$ cat src/rtl/alu_control_seq.sv
// ALU control decoder with a valid/ready handshake on both sides.
// Single-cycle ops return one cycle after acceptance; MULT/DIV take MC_CYCLES.
module alu_control_seq #(
  parameter int FUNC_W    = 6,
  parameter int OP_W      = 4,
  parameter int MC_CYCLES = 4
) (
  input  logic              clk,
  input  logic              rstN,
  input  logic              inValid,
  output logic              inReady,
  input  logic [1:0]        aluInstruct,
  input  logic [FUNC_W-1:0] instructFunc,
  output logic              outValid,
  input  logic              outReady,
  output logic [OP_W-1:0]   aluOperationCode,
  output logic              illegal,
  output logic              multiCycle,
  output logic              busy
);

  typedef enum logic [1:0] {IDLE, COUNT, HOLD} state_e;

  localparam logic [OP_W-1:0] OP_ADD  = OP_W'(0);
  localparam logic [OP_W-1:0] OP_SUB  = OP_W'(1);
  localparam logic [OP_W-1:0] OP_AND  = OP_W'(2);
  localparam logic [OP_W-1:0] OP_OR   = OP_W'(3);
  localparam logic [OP_W-1:0] OP_SLT  = OP_W'(4);
  localparam logic [OP_W-1:0] OP_MULT = OP_W'(5);
  localparam logic [OP_W-1:0] OP_DIV  = OP_W'(6);

  localparam logic [FUNC_W-1:0] F_ADD  = FUNC_W'(6'b100000);
  localparam logic [FUNC_W-1:0] F_SUB  = FUNC_W'(6'b100010);
  localparam logic [FUNC_W-1:0] F_AND  = FUNC_W'(6'b100100);
  localparam logic [FUNC_W-1:0] F_OR   = FUNC_W'(6'b100101);
  localparam logic [FUNC_W-1:0] F_SLT  = FUNC_W'(6'b101010);
  localparam logic [FUNC_W-1:0] F_MULT = FUNC_W'(6'b011000);
  localparam logic [FUNC_W-1:0] F_DIV  = FUNC_W'(6'b011010);

  localparam logic [7:0] MC_LOAD = 8'(MC_CYCLES - 1);

  state_e          state_q, state_d;
  logic [7:0]      cnt_q, cnt_d;
  logic [OP_W-1:0] op_q, op_d;
  logic            ill_q, ill_d;
  logic            mc_q, mc_d;

  logic [OP_W-1:0] dec_op;
  logic            dec_ill, dec_mc, accept;

  always_comb begin
    dec_op  = OP_ADD;
    dec_ill = 1'b0;
    dec_mc  = 1'b0;
    case (aluInstruct)
      2'b01: dec_op = OP_SUB;
      2'b10: begin
        case (instructFunc)
          F_ADD:   dec_op = OP_ADD;
          F_SUB:   dec_op = OP_SUB;
          F_AND:   dec_op = OP_AND;
          F_OR:    dec_op = OP_OR;
          F_SLT:   dec_op = OP_SLT;
          F_MULT:  begin dec_op = OP_MULT; dec_mc = 1'b1; end
          F_DIV:   begin dec_op = OP_DIV;  dec_mc = 1'b1; end
          default: dec_ill = 1'b1;
        endcase
      end
      default: dec_op = OP_ADD;
    endcase
  end

  // Ready never looks at inValid, so drain and refill can share a cycle.
  assign inReady = rstN && ((state_q == IDLE) || ((state_q == HOLD) && outReady));
  assign accept  = inValid && inReady;

  always_comb begin
    state_d = state_q;
    cnt_d   = cnt_q;
    op_d    = op_q;
    ill_d   = ill_q;
    mc_d    = mc_q;
    case (state_q)
      IDLE, HOLD: begin
        if (accept) begin
          op_d  = dec_op;
          ill_d = dec_ill;
          mc_d  = dec_mc;
          if (dec_mc) begin
            state_d = COUNT;
            cnt_d   = MC_LOAD;
          end else begin
            state_d = HOLD;
          end
        end else if (state_q == HOLD && outReady) begin
          state_d = IDLE;
        end
      end
      COUNT: begin
        if (cnt_q <= 8'd1) begin
          state_d = HOLD;
          cnt_d   = 8'd0;
        end else begin
          cnt_d   = cnt_q - 8'd1;
        end
      end
      default: begin
        state_d = IDLE;
        cnt_d   = 8'd0;
      end
    endcase
  end

  always_ff @(posedge clk or negedge rstN) begin
    if (!rstN) begin
      state_q <= IDLE;
      cnt_q   <= 8'd0;
      op_q    <= '0;
      ill_q   <= 1'b0;
      mc_q    <= 1'b0;
    end else begin
      state_q <= state_d;
      cnt_q   <= cnt_d;
      op_q    <= op_d;
      ill_q   <= ill_d;
      mc_q    <= mc_d;
    end
  end

  assign outValid         = (state_q == HOLD);
  assign busy             = (state_q == COUNT);
  assign aluOperationCode = op_q;
  assign illegal          = ill_q;
  assign multiCycle       = mc_q;

endmodule

$ cat config.mk
export PLATFORM = asap7
export DESIGN_NAME = alu_control_seq
export DESIGN_NICKNAME = d
export VERILOG_FILES = /design/src/rtl/alu_control_seq.sv
export SDC_FILE = /design/constraint.sdc
export NUM_CORES = 1
export LEC_CHECK = 0
export ABC_AREA = 1
export BUFFER_PORTS_ARGS = -buffer_cell BUFx4_ASAP7_75t_R
export CORE_MARGIN = 2
export CORE_UTILIZATION = 40
export CORNER = BC
export CTS_CLUSTER_DIAMETER = 50
export CTS_CLUSTER_SIZE = 8
export DETAILED_ROUTE_END_ITERATION = 16
export PLACE_DENSITY_LB_ADDON = 0.05
export SLEW_MARGIN = 40
export SYNTH_ARGS = -nofsm -noshare
export SYNTH_HDL_FRONTEND = slang
export SYNTH_SLANG_ARGS = --single-unit
$ cat constraint.sdc
# times in ps, capacitances in fF
create_clock -name clk -period 218 [get_ports clk]
set_clock_uncertainty 5 [all_clocks]
set_input_delay 21.8 -clock clk [delete_from_list [all_inputs] [get_ports clk]]
set_output_delay 21.8 -clock clk [all_outputs]
set_load 0.5 [all_outputs]
==> results.ini, run 1 <==
[critical_path]
start_kind = flop
worstPathCellList = INVx2 > NAND2x1 > INVx1 > BUFx4
slowest_stage = DFFASRHQNx1
cp.arrival_ps = 172
worstPathRequired_ps = 191
crit_type = reg2out
endpoint_kind = output port
slowest_delay_ps = 68
cp_max_fo = 6

[global_routing]
overflow = 0
grt_max_degree = 16
grt_pass1_vias = 999
grt_pass1_wl_um = 458
grtUsageTotal_pct = 3.30

[sta]
timing.final.ws_setup_ps = 18.8
setup_viol = 0
finalCritPeriodShare_pct = 91.4
fmax_mhz = 5020
max_slew_margin_pct = 77.8
hold_violations = 0
rsz0062_at_grt = false
worst_slew_pin_slew_ps = 71.2
whs_ps = 10.5
period_minus_slack_ps = 199
report.final.slew_viol_count = 0
finalSetupTns_ps = 0

[pwr]
vdd_ir_drop_max_mv = 6.03
p_leak_nw = 10.2
powerDensity_nw_per_um2 = 21100

[floorplan]
die-area_um2 = 106
start_util_pct = 42.9
die_w_um = 10.3
fp-row-count = 22
die_h_um = 10.3
ios = 21
core_um2 = 36.9

[synth]
synth_area_um2 = 15.8
avgSynthCellArea_um2 = 0.129
yosys_register_bits = 15
yosysTopAreaCell = DFFASRHQNx1
ys_seq_area_share_pct = 35.9
yosysUniqueCellTypes = 24
ys_warn_count = 1
yosys.area.top_type_share_pct = 35.9
ys_top_cells_by_area = DFFASRHQNx1, OAI21x1, NAND2x1
syn_inst = 123

[routing]
vias = 1062
m4_length_um = 18
dr_wl_m3_um = 115
drc = 0
first_iter_violations = 6
totalWireLength_um = 274
dr.pass1.iters = 2
wl_per_cell_um = 1.35
drt-m2-wl_um = 126
route.antenna.remaining_nets = 0
viasPerCell = 5.23

[layout]
design_area_um2 = 20.0
layout-drive-gt1-share_pct = 23.9
final_cells = 203
antenna_cells = 0
fillers = 200
syn_to_final_growth_pct = 26.1
nets = 172

[place]
postPlaceCellArea_um2 = 19.4
dp.cells = 197
gp_congestion = 0.515
dp_hpwl_um = 234
port_buffers = 19
pre_cts_slack_ps = 37.3

[clock_network]
post_cts_resize_count = 0
cts_root_buf = BUFx2
htreeDepth = 1
clk_pin_slew_ps = 21
clockBufferDepth = 2
cts_tree = built
cts_buffers = 3
cts.sinks = 15
insertion_delay_ps = 32

[run_status]
status = completed

[hold_path]
hp-class = in2reg

[job]
maxCapViolCount = 0

-- repair_timing --
item / CTS / global route
hold endpoints to repair: 15 / 0
setup buffers: 0 / 0
hold buffers: 2 / 0
-- metrics by stage --
stage / total power [mW] / util [%]
6_report: 0.422 / 54.1
5_1_grt: 0.437 / 54.1
4_1_cts: 0.425 / 54.1
3_5_place_dp: 0.341 / 52.5
3_3_place_gp: 0.340 / 52.5
2_1_floorplan: 0.313 / -
-- cell type report --
cell class / instances / area (um2) / share of cell area [%]
clock buffer: 4 / 0.452 / 2.26
tie: 16 / 0.700 / 3.51
tap: 44 / 1.28 / 6.43
timing repair buffer: 22 / 2.17 / 10.9
multi-input combinational: 82 / 8.76 / 43.9
inverter: 20 / 0.904 / 4.53
sequential: 15 / 5.69 / 28.5
-- kinds of logic (layout without fill, tap and decap cells) --
family / after synthesis / after routing / synth area share [%]
AO/OA/AOI/OAI: 35 / 35 / 25.0
XOR/XNOR: 2 / 2 / 2.03
buffers and inverters: 24 / 46 / 8.20
flip-flops: 15 / 15 / 35.9
other: 2 / 16 / 0.552
AND/OR/NAND/NOR: 45 / 45 / 28.4
-- cell usage in the layout, fill, tap and decap left out --
cell / Yosys / final
BUFx4: 0 / 19
INVx1: 18 / 18
NAND2x1: 18 / 18
OAI21x1: 16 / 16
DFFASRHQNx1: 15 / 15
TIEHIx1: 1 / 15
AOI21x1: 12 / 12
NOR2x1: 11 / 11
AO21x1: 5 / 5
BUFx2: 1 / 5
NAND3x1: 3 / 3
AND3x1: 3 / 3
INVx2: 2 / 2
NAND2x2: 2 / 2
NOR3x1: 2 / 2
AND2x2: 2 / 2
OR2x2: 2 / 2
XNOR2x2: 2 / 2
NOR2x2: 1 / 1
OAI22x1: 1 / 1
OA21x2: 1 / 1
AND4x1: 1 / 1
TIELOx1: 1 / 1
BUFx12: 0 / 1
BUFx3: 2 / 1
-- layer usage --
layer	track usage (%)	part of all wire (%)	vias up
M4	1.41	6.6	13
M6	0	0	0
M2	8.23	46	563
M3	5.17	42	42
M7	0	0	-
M1	-	-	444
M5	1.49	4.7	0
-- registers in the layout, summed over array words and instances, names as in the netlist --
| register | flops |
|---|---|
| state_q | 2 |
| multiCycle | 1 |
| cnt_q | 8 |
| illegal | 1 |
| aluOperationCode | 3 |
-- final timing paths --
kind / slack, ps / cells after the start / startpoint / end
worst max-delay path: 19 / 4 / state_q[0] / busy
min in group asynchronous: 16 / 3 / rstN / illegal
worst max register to register: 35 / 5 / state_q[0] / cnt_q[6]
max in group asynchronous: 177 / 3 / rstN / state_q[0]
worst min register to register: 32 / 1 / cnt_q[7] / cnt_q[7]
worst min-delay path: 11 / 4 / instructFunc[1] / aluOperationCode[0]
-- synthesized netlist by cell type --
cell type,number
OAI22x1,1
AOI21x1,12
BUFx3,2
INVx1,18
NOR3x1,2
AO21x1,5
XNOR2x2,2
NAND3x1,3
NOR2x1,11
DFFASRHQNx1,15
AND3x1,3
TIELOx1,1
BUFx6f,1
AND4x1,1
BUFx2,1
OA21x2,1
NOR2x2,1
INVx2,2
OR2x2,2
NAND2x2,2
NAND2x1,18
AND2x2,2
TIEHIx1,1
OAI21x1,16
-- where the power goes --
part / internal [mW] / total, mW / switching (mW) / leakage (nW)
sequential: 0.139 / 0.188 / 0.0490 / 1.72
combinational: 0.0747 / 0.149 / 0.0746 / 8.11
clock: 0.0495 / 0.0850 / 0.0355 / 0.359
total: 0.263 / 0.422 / 0.159 / 10.2
-- worst max-delay path, delay by kind of cell, from the launching register on --
kind | cells | cell delay [ps]
flip-flops | 1 | 68
AND/OR/NAND/NOR | 1 | 15
buffers and inverters | 3 | 56
Power figures use the tool's default switching activity.
==> run 2: changes to the inputs <==
- SKIP_LAST_GASP: default -> 1
- clock period: 218 -> 210 ps (I/O delays scaled with it)
==> run 2 against run 1 <==
Net effect:
- worst setup slack lost 8.4 ps
- power up 3.8%
- clock-buffer cell count unchanged
- via count increased by 1.7%
- sequential power grew 4%
- critical path depth unchanged
- register-to-register slack lost 7 ps
- clock power up 3.6%
- first-iteration DRC count increased by 67%
- final cell count is the same
- flip-flop and latch count unchanged
- critical endpoint unchanged
- highest routed layer unchanged
==> results.ini, run 2 (synthesis results as in run 1) <==
[global_routing]
overflow = 0  ; unchanged
grtUsageTotal_pct = 3.42  ; was 3.30%
grt_pass1_wl_um = 474  ; was 458 um
grt_pass1_vias = 1008  ; was 999
grt_max_degree = 16  ; unchanged

[pwr]
p_total_uw = 438  ; was 422 uW
p_clk_share_pct = 20.1  ; about the same
powerDensity_nw_per_um2 = 21900  ; was 21100 nW/um2
vdd_ir_drop_max_mv = 5.94  ; was 6.03 mV
seq_power_share_pct = 44.4  ; was 44.5%
internal_power_uw = 273  ; was 263 uW
pwr-share-comb_pct = 35.5  ; was 35.4%
p_switching_uw = 165  ; was 159 uW
p_leak_nw = 10.2  ; unchanged
switching_share_pct = 37.7  ; about the same

[routing]
first_iter_violations = 10  ; was 6
vias = 1080  ; was 1062
totalWireLength_um = 280  ; was 274 um
dr.pass1.iters = 2  ; unchanged
viasPerCell = 5.32  ; was 5.23
wl_per_cell_um = 1.38  ; was 1.35 um
drc = 0  ; unchanged
route.antenna.remaining_nets = 0  ; unchanged

[clock_network]
clk_pin_slew_ps = 22  ; was 21 ps
htreeDepth = 1  ; unchanged
post_cts.repair.setup_buffers = 0  ; unchanged
insertion_delay_ps = 32  ; about the same
cts.sinks = 15  ; unchanged
cts_buffers = 3  ; unchanged
cts_tree = built  ; unchanged
clockBufferDepth = 2  ; unchanged
cts_root_buf = BUFx2  ; unchanged

[floorplan]
core_um2 = 36.9  ; unchanged
start_util_pct = 42.9  ; unchanged
die_h_um = 10.3  ; unchanged
die-area_um2 = 106  ; unchanged
die_w_um = 10.3  ; unchanged
ios = 21  ; unchanged
fp-row-count = 22  ; unchanged

[place]
dp.cells = 197  ; unchanged
port_buffers = 19  ; unchanged
gp_congestion = 0.511  ; was 0.515
postPlaceCellArea_um2 = 19.4  ; unchanged
dp_hpwl_um = 234  ; about the same
pre_cts_slack_ps = 28.8  ; was 37.3 ps

[sta]
period_minus_slack_ps = 200
finalSetupTns_ps = 0  ; unchanged
worst_slew_pin_slew_ps = 71.1  ; was 71.2 ps
timing.final.ws_setup_ps = 10.4  ; was 18.8 ps
rsz0062_at_grt = false  ; unchanged
finalCritPeriodShare_pct = 95.1
fmax_mhz = 5010
report.final.slew_viol_count = 0  ; unchanged
hold_violations = 0  ; unchanged
max_slew_margin_pct = 77.8  ; about the same
setup_viol = 0  ; unchanged
whs_ps = 9.63  ; was 10.5 ps

[job]
maxCapViolCount = 0  ; unchanged

[critical_path]
crit_type = reg2out  ; unchanged
worstSetupEndpoint = busy  ; unchanged
endpoint_kind = output port  ; unchanged
cp_max_fo = 6  ; unchanged
worstPathRequired_ps = 184  ; was 191 ps
cp.arrival_ps = 174  ; was 172 ps
r2r_end = state_q[1]  ; was cnt_q[6]
r2r_cells = 6  ; was 5
start_kind = flop  ; unchanged
timing.rr.start = state_q[0]  ; unchanged
worstSetupStartpoint = state_q[0]  ; unchanged
r2r_slack_ps = 27  ; was 35 ps

[layout]
layout-drive-gt1-share_pct = 23.9  ; unchanged
largest_reg_flops = 8  ; unchanged
final_common_cell = BUFx4  ; unchanged
fillers = 202  ; was 200
regMostFlops = cnt_q  ; unchanged
antenna_cells = 0  ; unchanged
nets = 172  ; unchanged
design_area_um2 = 20.0  ; unchanged
finish.utilization_pct = 54.1  ; unchanged
final_cell_mix = BUFx4, INVx1, NAND2x1  ; unchanged
final_cells = 203  ; unchanged
syn_to_final_growth_pct = 26.1  ; unchanged

[hold_path]
hp-class = in2reg  ; unchanged

[run_status]
status = completed  ; unchanged

-- run 2: worst min-delay path by stage --
stage | start | to | slack (ps) | depth (start not counted)
after floorplan | rstN | aluOperationCode[0] | -0.9 | 0
final | instructFunc[1] | aluOperationCode[0] | 10 | 4
after global placement | rstN | aluOperationCode[1] | 25 | 1
after CTS | instructFunc[1] | aluOperationCode[0] | 9 | 4
after detailed placement | rstN | illegal | 25 | 1
after global routing | instructFunc[1] | aluOperationCode[0] | 10 | 4
-- run 2: final cells by class --
cell class / instances / area (um2) / area share [%]
tie: 16 / 0.700 / 3.51
timing repair buffer: 22 / 2.17 / 10.9
inverter: 20 / 0.904 / 4.53
tap: 44 / 1.28 / 6.43
clock buffer: 4 / 0.452 / 2.26
multi-input combinational: 82 / 8.76 / 43.9
sequential: 15 / 5.69 / 28.5
-- run 2: metal layers --
| metal | share of wire, % | global-route usage, % | wire length [um] | vias to the layer above |
|---|---|---|---|---|
| M1 | - | - | - | 444 |
| M2 | 45 | 8.43 | 126 | 573 |
| M3 | 43 | 5.65 | 121 | 51 |
| M4 | 8.2 | 1.63 | 23 | 12 |
| M5 | 2.9 | 1.07 | 8 | 0 |
| M6 | 0 | 0 | 0 | 0 |
| M7 | 0 | 0 | 0 | - |
-- run 2: power groups by stage --
| stage | combinational, mW | clock (mW) | sequential [mW] |
|---|---|---|---|
| 2_1_floorplan | 0.140 | 0 | 0.184 |
| 3_3_place_gp | 0.155 | 0 | 0.198 |
| 3_5_place_dp | 0.156 | 0 | 0.198 |
| 4_1_cts | 0.157 | 0.0900 | 0.195 |
| 5_1_grt | 0.164 | 0.0934 | 0.198 |
| 6_report | 0.155 | 0.0881 | 0.195 |
-- run 2: worst max-delay path: stages (launching register included) --
cell         delay, ps
DFFASRHQNx1         68
INVx2               17
NAND2x1             15
INVx1               17
BUFx4               23
-- run 2: what timing repair did --
item / in CTS / in global routing
gates resized for setup: 0 / 0
hold endpoints to repair: 15 / 0
hold buffers: 2 / 0
==> run 3: changes to the inputs <==
- clock period: 210 -> 170 ps (I/O delays scaled with it)
==> run 3 against run 2 <==
Net effect:
- clock power rose by 24%
- flip-flop and latch count unchanged
- power up 35%
- wire length increased by 4.6%
- die area unchanged
- non-clock buffer count is 17 higher
- critical path depth up 1
- worst setup slack lost 6.1 ps
- core utilization up 4.4 points
- clock-buffer cell count unchanged
- hold slack worse by 3.7 ps
- highest routed layer unchanged
==> results.ini, run 3 (synthesis results as in run 1) <==
[place]
port_buffers = 19  ; unchanged
postPlaceCellArea_um2 = 20.6  ; was 19.4 um2
gp_congestion = 0.506  ; was 0.511
dp_hpwl_um = 250  ; was 234 um

[routing]
first_iter_violations = 9  ; was 10
dr.pass1.iters = 2  ; unchanged
vias = 1153  ; was 1080
wl_per_cell_um = 1.33  ; was 1.38 um
viasPerCell = 5.24  ; was 5.32
route.antenna.remaining_nets = 0  ; unchanged
drc = 0  ; unchanged
totalWireLength_um = 293  ; was 280 um

[floorplan]
die-area_um2 = 106  ; unchanged
die_w_um = 10.3  ; unchanged
core_um2 = 36.9  ; unchanged
ios = 21  ; unchanged
start_util_pct = 42.9  ; unchanged
die_h_um = 10.3  ; unchanged
fp-row-count = 22  ; unchanged

[sta]
worst_slew_pin_slew_ps = 50.5  ; was 71.1 ps
report.final.slew_viol_count = 0  ; unchanged
max_slew_margin_pct = 84.2  ; was 77.8%
fmax_mhz = 6030
rsz0062_at_grt = true  ; was false
period_minus_slack_ps = 166
finalCritPeriodShare_pct = 97.5
hold_violations = 0  ; unchanged
finalSetupTns_ps = 0  ; unchanged
setup_viol = 0  ; unchanged
whs_ps = 5.92  ; was 9.63 ps

[critical_path]
endpoint_kind = flop  ; was output port
start_kind = flop  ; unchanged
worst_path_most_repeated_cell = OAI21x1
worstPathRequired_ps = 187  ; was 184 ps
crit_type = reg2reg  ; was reg2out
slowest_stage = DFFASRHQNx1  ; unchanged
slowest_delay_ps = 56  ; was 68 ps
worstPathCellList = NOR2x1 > NOR2x2 > NAND2x2 > OAI21x1 > OAI21x1  ; was INVx2 > NAND2x1 > INVx1 > BUFx4
cp_max_fo = 8  ; was 6
cp.arrival_ps = 182  ; was 174 ps

[clock_network]
cts_tree = built  ; unchanged
htreeDepth = 1  ; unchanged
cts_root_buf = BUFx2  ; unchanged
clockBufferDepth = 2  ; unchanged
cts.sinks = 15  ; unchanged
cts_buffers = 3  ; unchanged
clk_pin_slew_ps = 22  ; about the same
insertion_delay_ps = 33  ; was 32 ps

[pwr]
p_leak_nw = 12.1  ; was 10.2 nW
powerDensity_nw_per_um2 = 27400  ; was 21900 nW/um2
vdd_ir_drop_max_mv = 8.03  ; was 5.94 mV
p_total_uw = 592  ; was 438 uW

[layout]
syn_to_final_growth_pct = 36.4  ; was 26.1%
layout-drive-gt1-share_pct = 32.4  ; was 23.9%
design_area_um2 = 21.6  ; was 20.0 um2
final_cell_mix = BUFx4, BUFx3, INVx1, NAND2x1, OAI21x1  ; was BUFx4, INVx1, NAND2x1
multi_input_area_um2 = 8.82  ; was 8.76 um2
regMostFlops = cnt_q  ; unchanged
antenna_cells = 0  ; unchanged
fillers = 205  ; was 202
nets = 189  ; was 172
final_common_cell = BUFx4  ; unchanged
register_area_um2 = 5.69  ; unchanged
largest_reg_flops = 8  ; unchanged

[hold_path]
hp-class = in2reg  ; unchanged

[job]
maxCapViolCount = 0  ; unchanged

[global_routing]
grt_max_degree = 16  ; unchanged
grt_pass1_vias = 1121  ; was 1008
grt_pass1_wl_um = 502  ; was 474 um
overflow = 0  ; unchanged
grtUsageTotal_pct = 3.62  ; was 3.42%

[run_status]
status = completed  ; unchanged

-- run 3: cell types whose count changed in the layout (fill, tap and decap cells not counted), sizes merged --
cell  change
BUF      +17
-- run 3: power by group --
group | switching [mW] | total [mW] | internal (mW)
sequential | 0.0369 | 0.214 | 0.178
combinational | 0.133 | 0.269 | 0.136
clock | 0.0456 | 0.109 | 0.0634
-- run 3: area by class of cell --
class                           instances  share of cell area, %
Clock buffer                            4                   2.09
Timing Repair Buffer                   39                   17.3
Multi-Input combinational cell         82                   40.9
Sequential cell                        15                   26.3
Tie cell                               16                   3.24
Tap cell                               44                   5.94
Inverter                               20                   4.25
-- run 3: through the flow --
stage | utilization, % | cells | worst slack (ps)
floorplan | - | 137 | 9.70
global placement | 56.0 | 211 | 5.70
detailed placement | 56.0 | 211 | 3.75
CTS | 57.7 | 217 | 3.31
global route | 58.5 | 220 | -2.10
finish | 58.5 | 220 | 4.24
-- run 3: worst paths after layout --
check | cells after the start | end | slack [ps] | from
min | 4 | aluOperationCode[0] | 6 | instructFunc[1]
min reg2reg | 1 | cnt_q[7] | 32 | cnt_q[7]
min in group asynchronous | 3 | state_q[1] | 6 | rstN
max reg2reg | 5 | cnt_q[2] | 4 | state_q[1]
max | 5 | cnt_q[2] | 4 | state_q[1]
max in group asynchronous | 3 | state_q[0] | 140 | rstN
-- run 3: critical path: cells and delay by family, from the launching register on --
family | cells | cell delay [ps]
flip-flops | 1 | 56
AO/OA/AOI/OAI | 2 | 37
AND/OR/NAND/NOR | 3 | 53
-- run 3: metal layers --
layer	up-vias	share of wire, %	GRT usage (%)	routed length (um)
M1	478	-	-	-
M2	617	45	8.63	133
M3	45	42	6.08	124
M4	13	6.5	1.37	19
M5	0	5.1	1.72	15
M6	0	0	0	0
M7	-	0	0	0
-- run 3: what timing repair did --
action / in CTS / in global routing
resized for setup: 1 / 1
hold buffers: 1 / 0
endpoints found under the setup margin: 1 / 1
hold endpoints to repair: 15 / 0
pin swaps: 0 / 3
setup buffers: 1 / 3
